**config.mk**
```make
export PLATFORM = asap7
export DESIGN_NAME = part_2_rcv_sync
export DESIGN_NICKNAME = d
export VERILOG_FILES = /design/src/rtl/part_2_rcv_sync.sv
export SDC_FILE = /design/constraint.sdc
export NUM_CORES = 1
export LEC_CHECK = 0
export ABC_AREA = 1
export BUFFER_PORTS_ARGS = -buffer_cell BUFx4_ASAP7_75t_R
export CAP_MARGIN = 20
export CORE_MARGIN = 1.2
export CORE_UTILIZATION = 35
export CORNER = WC
export DETAILED_ROUTE_END_ITERATION = 16
export GPL_TIMING_DRIVEN = 0
export MAX_ROUTING_LAYER = M5
export PLACE_DENSITY_LB_ADDON = 0.3
export SKIP_CTS_REPAIR_TIMING = 1
export SLEW_MARGIN = 20
export SYNTH_ARGS = -nofsm -noshare
export SYNTH_HDL_FRONTEND = slang
export SYNTH_SLANG_ARGS = --single-unit
```
**constraint.sdc**
```tcl
# times in ps, capacitances in fF
create_clock -name clk_i -period 570 [get_ports clk_i]
set_input_delay 28.5 -clock clk_i [delete_from_list [all_inputs] [get_ports clk_i]]
set_output_delay 28.5 -clock clk_i [all_outputs]
set_load 10 [all_outputs]
```
**src/rtl/part_2_rcv_sync.sv**
```systemverilog
// Receive-side synchronizer for the partition-2 initiator: tracks per-event
// fetch requests, holds mission clocks, and captures mailbox payloads under a watchdog.
module part_2_rcv_sync #(
  parameter int N_EV     = 4,
  parameter int DW       = 9,
  parameter int WDOG_MAX = 100,
  parameter int SEL_EV   = 3
) (
  input  logic                    clk_i,
  input  logic                    rst_i,
  input  logic [N_EV-1:0]         req_i,
  input  logic                    lut_valid_i,
  input  logic [$clog2(N_EV):0]   lut_event_i,
  input  logic [DW-1:0]           lut_data_i,
  output logic                    lut_ack_o,
  output logic [N_EV-1:0]         freeze_clk,
  output logic [N_EV-1:0]         rcv_valid_o,
  output logic [N_EV*DW-1:0]      rcv_data_o,
  output logic                    valid,
  output logic [DW-2:0]           o_data,
  output logic                    timeout_o,
  output logic                    unexp_o,
  output logic                    overrun_o,
  output logic                    busy_o
);

  localparam int EVW = $clog2(N_EV) + 1;
  localparam int IW  = (N_EV > 1) ? $clog2(N_EV) : 1;
  localparam int WW  = $clog2(WDOG_MAX + 1);

  typedef enum logic [1:0] {
    S_IDLE,
    S_WAIT,
    S_ERR
  } state_t;

  state_t            state;
  logic [N_EV-1:0]   pending;
  logic [WW-1:0]     wdog;

  logic              in_range;
  logic [IW-1:0]     ev_idx;
  logic              live;
  logic              match;
  logic              drop;
  logic [N_EV-1:0]   match_vec;
  logic [N_EV-1:0]   pending_nxt;
  logic              ovr;

  always_comb begin
    in_range    = (lut_event_i < EVW'(N_EV));
    ev_idx      = lut_event_i[IW-1:0];
    live        = !rst_i && (state != S_ERR);
    match       = live && lut_valid_i && in_range && pending[ev_idx];
    drop        = live && lut_valid_i && !match;
    lut_ack_o   = match || drop;
    match_vec   = match ? (N_EV'(1) << ev_idx) : '0;
    // A request landing on the event being captured re-arms it instead of overrunning.
    pending_nxt = (pending & ~match_vec) | req_i;
    ovr         = |(req_i & pending & ~match_vec);
    busy_o      = (state == S_WAIT);
  end

  always_ff @(posedge clk_i) begin
    if (rst_i) begin
      state       <= S_IDLE;
      pending     <= '0;
      wdog        <= '0;
      freeze_clk  <= '0;
      rcv_valid_o <= '0;
      rcv_data_o  <= '0;
      valid       <= 1'b0;
      o_data      <= '0;
      timeout_o   <= 1'b0;
      unexp_o     <= 1'b0;
      overrun_o   <= 1'b0;
    end else begin
      pending     <= pending_nxt;
      rcv_valid_o <= match_vec;
      for (int unsigned k = 0; k < N_EV; k++) begin
        if (match_vec[k]) rcv_data_o[k*DW +: DW] <= lut_data_i;
      end
      if (match_vec[SEL_EV]) {valid, o_data} <= lut_data_i;
      if (drop) unexp_o <= 1'b1;
      if (ovr) overrun_o <= 1'b1;

      case (state)
        S_IDLE: begin
          wdog       <= '0;
          freeze_clk <= pending_nxt;
          if (|pending_nxt) state <= S_WAIT;
        end
        S_WAIT: begin
          freeze_clk <= pending_nxt;
          if (match) begin
            wdog <= '0;
            if (pending_nxt == '0) state <= S_IDLE;
          end else if (wdog == WW'(WDOG_MAX)) begin
            state     <= S_ERR;
            timeout_o <= 1'b1;
          end else begin
            wdog <= wdog + WW'(1);
          end
        end
        S_ERR: begin
          timeout_o <= 1'b1;
        end
        default: state <= S_IDLE;
      endcase
    end
  end

endmodule

```
Word level (Yosys, flattened, before mapping)
Index checks and enable logic that the tools add are counted.

storage, ports and cells
  bits in registers = 69
  input port bits = 19
  output and inout bits = 58
  word-level logic and storage cells = 66

operators by class
  add/sub/neg operators = 1
  order comparisons = 2
  equality and inequality tests = 10
  shift-type cells = 1
  mux-type cells = 14
  bitwise operators = 6
  reductions and logical operators = 18

operators with widths
  operator                                             count
  two-way mux 7 bit                                    2
  case mux 7 bit (2 select lines)                      1
  bitwise AND 4 bit                                    3
  two-way mux 2 bit                                    4
  OR reduction 4 bit                                   2
  adder 7 x 1 -> 7 bit (second input constant)         1
  equality test 7 bit (second input constant)          1
  != test 2 bit (second input constant)                3
  case mux 2 bit (3 select lines)                      1
  logical AND 1 bit                                    5
  logical NOT 4 bit                                    1
  two-way mux 4 bit                                    1
  NOT 4 bit                                            1
  bitwise OR 4 bit                                     1
  AND reduction 4 bit                                  1
  nonzero test 2 bit                                   2
  << shifter 1 x 2 -> 4 bit (first input constant)     1
  < comparator 2 x 3 -> 1 bit (second input constant)  1
  < comparator 3 bit (second input constant)           1
  two-way mux 1 bit                                    3
  != test 3 x 1 -> 1 bit (second input constant)       1
  != test 3 x 2 -> 1 bit (second input constant)       1
  != test 3 bit (second input constant)                1
  AND reduction 3 bit                                  1
  other kinds (11)                                     12

Logic depth before layout (Yosys ltp)
Gate-level depths: netlist of the first run.

  word-level depth = 13
  gate-level depth with buffers = 14
  depth with buffers taken out = 13

Worst setup path before layout of the first run
No wires, ideal clock.

  path kind = register to register
  from = register state[1]
  to = register state[0]
  library setup time = 29.9 ps
  arrival = 422.7 ps
  setup slack = 117.5 ps
  stages on the path, launching flop included = 12
  path through = DFFHQNx1 -> BUFx6f -> INVx1 -> NOR2x1 -> AND2x4 -> INVx3 -> OR2x6 -> NAND2x2 -> INVx2 -> OAI21x1 -> OAI21x1 -> AOI21x1

between the ends
  elaborated cells on any way between the ends = 21
  classes of those cells = eq/ne: 6; mux: 3; bitwise: 4; reduce/logical: 8

RTL lines
  item                                                                               line  source
  start: declaration                                                                 37    state_t state;
  start signal: assignment                                                           66    state <= S_IDLE;
  start signal: assignment                                                           91    if (|pending_nxt) state <= S_WAIT;
  start signal: assignment                                                           97    if (pending_nxt == '0) state <= S_IDLE;
  equality test 2 x 1 -> 1 bit *                                                     --
  via busy_o                                                                         24    output logic busy_o
  != test 3 x 2 -> 1 bit (no line) / != test 3 x 1 -> 1 bit (equally long branches)  --
  AND reduction 4 bit (no line)                                                      --

Mark *: on every way through the listed nets, which the timed path passes. The rest lies on a longest branch.
A chain may end at the register's enable or synchronous reset.

Worst setup path after layout of the first run
  from = register state[0]
  to = register wdog[3]

between the ends
  cells in the longest elaborated chain, start to end = 7
  elaborated cells on any way between the ends = 12
  classes of those cells = eq/ne: 3; mux: 2; reduce/logical: 7

ends and longest elaborated chain
  item                                                                           line  source
  != test 2 bit                                                                  53    live = !rst_i && (state != S_ERR);
  logical AND 1 bit                                                              53
  logical AND 1 bit (3 in a row)                                                 54    match = live && lut_valid_i && in_range && pending[ev_idx];
  two-way mux 7 bit / != test 3 bit (equally long branches)                      --
  case mux 7 bit (2 select lines) / AND reduction 2 bit (equally long branches)  --
  end signal: assignment                                                         102   wdog <= wdog + WW'(1);
  end: declaration                                                               39    logic [WW-1:0] wdog;

Parallel ways exist; a longest one is shown, timed or not.

==> impl_metrics.toml, run 1 <==
[power]
ir_drop_mv = 2.539
leakagePower_nw = 832.2
p_per_area_nw_per_um2 = 4367

[setup_path]
critical_path_class = "reg2reg"
setup.worst_path.end_class = "flip-flop"
ff2ff_setup_slack_ps = 101
startpoint_type = "flip-flop"
cp.arrival_ps = 551
worst_ep_required_time_ps = 652
ff2ff_path_depth = 10
crit_start = "state[0]$_SDFFE_PP0P_"
crit_fanout = 7
cp-endpoint = "wdog[3]$_SDFFE_PP0P_"
r2r_start = "state[0]$_SDFFE_PP0P_"
worstReg2RegEnd = "wdog[3]$_SDFFE_PP0P_"

[synthesis]
synth_top_area_cell = "DFFHQNx1"
synth.cell_area_um2 = 42.06
yosys_warnings = 1
synth_cell_type_count = 29
synthesis.nets = 361
netlist_instances = 342
synth_top_area_share_pct = 41.59
yosysSeqAreaShare_pct = 41.59
synthFlopType = "DFFHQNx1"
syn_avg_cell_area_um2 = 0.1230
async_flop_share_pct = 0
synth_area_leaders = "DFFHQNx1 42%, OA21x2 21%, INVx1 7.4%, NOR2x1 4.8%, BUFx2 3.5%"
synth_seq_cells = 60

[detailed_routing]
via_per_inst = 5.647
top_layer = "M5"
routedWlPerCell_um = 1.607
vias = 2914
wl_m3_um = 369
m2Wirelength_um = 363
wl_m4_um = 64
drc_errors = 0
antenna_left = 0
drt_pass1_iterations = 2
first_iter_violations = 43
routed_wl_um = 829

[sta]
fmax_mhz = 2132
worst_hold_slack_ps = 9.135
final_hold_viol_count = 0
fin_skew_ps = 5.686
relSlewSlack_pct = 67.43
fin_crit_ps = 469.1
setup_ws_ps = 100.9
fin_crit_sh_pct = 82.30
setup-tns-final_ps = 0
tightest_slew_ps = 104.2
rsz0062_at_grt = "no"
finalSetupViolCount = 0
maxSlewViolCount = 0

[clocking]
clk_latency_ps = 89
clockRootBuffer = "BUFx4"
clock_path_buffers = 2
cts.sinks = 60
cts_tree = "done"
path_clk_slew_ps = 33
cts_inserted_buffers = 9
htreeDepth = 3

[global_routing]
grt_remaining_overflow = 0
grt_max_degree = 12
grt_pass1_wl_um = 1309
grtUsageTotal_pct = 7.590
grt_pass1_vias = 2739

[floorplan]
io_pins = 77
rows = 40
coreArea_um2 = 117.8
start_util_pct = 35.71
dieHeight_um = 13.36
fp.dieArea_um2 = 178.5
die_x_um = 13.36

[place]
gp_congestion = 0.5863
postPlaceCellArea_um2 = 51.95
io_buffers = 74
dp_slack_ps = 107.1
dp.cells = 496
hpwlAfterDp_um = 669

[final_layout]
nets = 450
mostFrequentLayoutCells = "85 x OA21x2, 83 x BUFx4, 71 x INVx1"
drive_above_1_share_pct = 52.52
synthToLayoutAreaGrowth_pct = 29.71
diodes = 0
final_common_cell = "OA21x2"
design_area_um2 = 54.56
fin_cells = 516

[job]
drv_cap = 0

[worst_hold_path]
hold_class = "in2reg"

[status]
outcome = "completed"
==> cell usage after synthesis (2+ instances only) <==
cell type / instances
INVx1: 71
AND2x2: 5
OA21x2: 85
INVx2: 7
AND3x1: 4
DFFHQNx1: 60
NAND2x2: 4
NAND3x1: 5
OR3x1: 4
AOI21x1: 12
BUFx2: 20
NOR2x1: 23
OAI21x1: 11
NOR2x2: 2
INVx3: 2
XOR2x2: 2
NAND2x1: 13
==> cells by family (layout without fill, tap and decap cells) <==
| kind of cell | Yosys count | in the layout | synth area share (%) |
|---|---|---|---|
| compound gates | 111 | 111 | 27.80 |
| xor+xnor | 2 | 2 | 0.7626 |
| buf+inv | 103 | 197 | 13.48 |
| flops | 60 | 60 | 41.59 |
| simple gates | 66 | 66 | 16.36 |
==> power breakdown <==
group,switching [mW],internal [mW],total (mW)
logic,0.0224,0.0165,0.0395
clock network,0.0375,0.0587,0.0963
registers,0.00148,0.101,0.102
==> layer usage <==
| layer | track usage (%) | vias up |
|---|---|---|
| M7 | - | - |
| M6 | - | 0 |
| M5 | 1.851 | 0 |
| M4 | 2.996 | 40 |
| M3 | 10.85 | 137 |
| M2 | 12.93 | 1502 |
| M1 | - | 1235 |
==> layout make-up <==
| cell class | instances | area (um2) |
|---|---|---|
| Fill cell | 624 | 63.25 |
| Multi-Input combinational cell | 179 | 18.90 |
| Sequential cell | 60 | 17.50 |
| Timing Repair Buffer | 78 | 7.844 |
| Inverter | 81 | 3.805 |
| Tap cell | 80 | 2.333 |
| Clock buffer | 13 | 2.070 |
| Buffer | 22 | 1.866 |
| Clock inverter | 3 | 0.2479 |
==> worst min-delay path by stage <==
stage	start	endpoint	slack, ps	depth (start not counted)
2_1_floorplan	req_i[1]	pending[1]$_SDFF_PP0_	38	2
3_3_place_gp	timeout_o$_SDFFE_PP0P_	timeout_o$_SDFFE_PP0P_	79	1
3_5_place_dp	timeout_o$_SDFFE_PP0P_	timeout_o$_SDFFE_PP0P_	81	1
4_1_cts	req_i[0]	pending[0]$_SDFF_PP0_	-18	3
5_1_grt	lut_data_i[7]	rcv_data_o[34]$_SDFFE_PP0P_	2	3
6_report	req_i[0]	pending[0]$_SDFF_PP0_	9	4
==> registers in the layout, summed over array words and instances, names as in the netlist <==
name,cells
state,2
overrun_o,1
rcv_valid_o,4
freeze_clk,4
pending,4
unexp_o,1
timeout_o,1
rcv_data_o,36
wdog,7
==> metrics by stage <==
stage,util [%],total power [mW]
finish,46.31,0.2383
global route,46.31,0.2449
CTS,46.06,0.2395
detailed placement,44.10,0.1456
global placement,44.10,0.1454
floorplan,-,0.1363
==> critical path, cell delays in order, from the launching register on <==
cell and delay [ps]:
DFFHQNx1 99, INVx2 30, NOR2x2 28, NOR3x2 39, OAI21x1 53, AND2x4 51
NAND2x2 23, NAND2x2 29, OR3x2 63, OAI21x1 24, AOI21x1 18
Note: power is estimated with default switching activity, not from simulation.
==> inputs of run 2 (changes only) <==
clock period = 380 ps   (was 570 ps; I/O delays follow)
==> impl_metrics.toml, run 2 (synthesis results as in run 1) <==
[sta]
fin_crit_sh_pct = 114.9
setup_ws_ps = -56.80
rsz0062_at_grt = "yes"
fin_skew_ps = 5.104
fin_crit_ps = 436.8
final_hold_viol_count = 0
maxSlewViolCount = 0
finalSetupViolCount = 47
relSlewSlack_pct = 68.59
fmax_mhz = 2289
tightest_slew_ps = 100.5

[global_routing]
grtUsagem2_pct = 13.92
grt_pass1_vias = 2792
grt_max_degree = 11
use_m4_pct = 2.020
grt_remaining_overflow = 0
busiest_layer = "M2"
grtUsageTotal_pct = 7.638
grt_pass1_wl_um = 1340
globalRoutem3Util_pct = 10.73

[final_layout]
reg.largest.list = "rcv_data_o (36), wdog (7)"
final_util_pct = 48.37
largest_reg_flops = 36
fin_cells = 548
diodes = 0
synthToLayoutAreaGrowth_pct = 35.46
final_common_cell = "OA21x2"
regArea_um2 = 17.50
multiInputGateArea_um2 = 18.95
drive_above_1_share_pct = 56.20
regMostFlops = "rcv_data_o"
mostFrequentLayoutCells = "85 x OA21x2, 83 x BUFx4, 70 x INVx1"
nets = 483
fill_cells = 603

[detailed_routing]
routedWlPerCell_um = 1.566
drc_errors = 0
antenna_left = 0
routed_wl_um = 858
vias = 3040
first_iter_violations = 71
via_per_inst = 5.547
drt_pass1_iterations = 4

[worst_hold_path]
hp-start = "req_i[2]"
hold_class = "in2reg"

[job]
drv_cap = 0

[place]
dp_slack_ps = -96.25
hpwlAfterDp_um = 667.2
dp.cells = 496
gp_congestion = 0.5678
io_buffers = 74

[floorplan]
rows = 40
io_pins = 77
die_x_um = 13.36
dieHeight_um = 13.36
start_util_pct = 35.71
fp.dieArea_um2 = 178.5
coreArea_um2 = 117.8

[setup_path]
startpoint_type = "flip-flop"
cp.arrival_ps = 502
slowest_stage = "DFFHQNx1"
cpMostUsedCell = "OAI21x1"
worst_ep_required_time_ps = 445
crit_start = "state[1]$_SDFFE_PP0P_"
crit_fanout = 6
cp_num_buf_inv = 4
crit_chain = "BUFx6f > NOR2x2 > NOR3x2 > OAI21x1 > BUFx6f > AND2x4 > INVx3 > OR2x6 > NAND2x2 > INVx2 > OAI21x1 > OAI21x1 > AOI21x1"
r2r_start = "state[1]$_SDFFE_PP0P_"
critical_path_class = "reg2reg"
max_stage_delay_ps = 84
setup.worst_path.end_class = "flip-flop"
critical-path-top-delay-family = "simple AND/OR/NAND/NOR gates"

[clocking]
htreeDepth = 3
clockRootBuffer = "BUFx4"
path_clk_slew_ps = 30
clock_path_buffers = 2
cts_tree = "done"
clk_latency_ps = 88
cts.sinks = 60
cts_inserted_buffers = 9

[power]
leakagePower_nw = 880.9
ir_drop_mv = 2.610
p_per_area_nw_per_um2 = 6012

[status]
outcome = "complete, but fails checks"
violations = "setup timing"
[run 2: tightest hold or removal path, delay by kind of cell]
kind / cells / cell delay, ps
compound gates: 1 / 18
simple gates: 1 / 15
buf+inv: 2 / 61
[run 2: where the power goes]
group          switching (mW)  total [mW]  internal, mW  leakage, nW
Clock                  0.0533       0.125        0.0716         34.9
Sequential            0.00212       0.154         0.151          156
Combinational          0.0349      0.0640        0.0284          690
Total                  0.0903       0.343         0.251          881
[run 2: path summary, 6_finish.rpt]
check | slack [ps] | cells past startpoint | end
max | -57 | 13 | state[0]$_SDFFE_PP0P_
min | 4 | 4 | pending[2]$_SDFF_PP0_
max reg2reg | -57 | 13 | state[0]$_SDFFE_PP0P_
min reg2reg | 80 | 1 | timeout_o$_SDFFE_PP0P_
[run 2: cell type report]
class,instances,area share [%]
multi-input combinational,179,33.27
tap,80,4.094
inverter,81,6.755
sequential,60,30.71
clock buffer,13,3.147
clock inverter,2,0.2559
timing repair buffer,111,18.22
buffer,22,3.557
[run 2: metrics by stage]
| step | power, mW | instance area [um2] | hold slack (ps) | TNS, ps |
|---|---|---|---|---|
| finish | 0.3426 | 56.98 | 3.871 | -824.2 |
| floorplan | 0.2047 | 42.14 | 28.49 | -397.6 |
| detailed placement | 0.2186 | 52.02 | 74.22 | -1488 |
| CTS | 0.3396 | 53.96 | -24.69 | -1556 |
| global route | 0.3520 | 56.98 | 0.1193 | -1424 |
| global placement | 0.2182 | 52.02 | 73.81 | -1433 |
[run 2: per-layer routing]
| metal | part of all wire [%] | wire (um) |
|---|---|---|
| M7 | 0 | 0 |
| M6 | 0 | 0 |
| M5 | 3.7 | 32 |
| M4 | 7.2 | 62 |
| M3 | 45 | 387 |
| M2 | 44 | 376 |
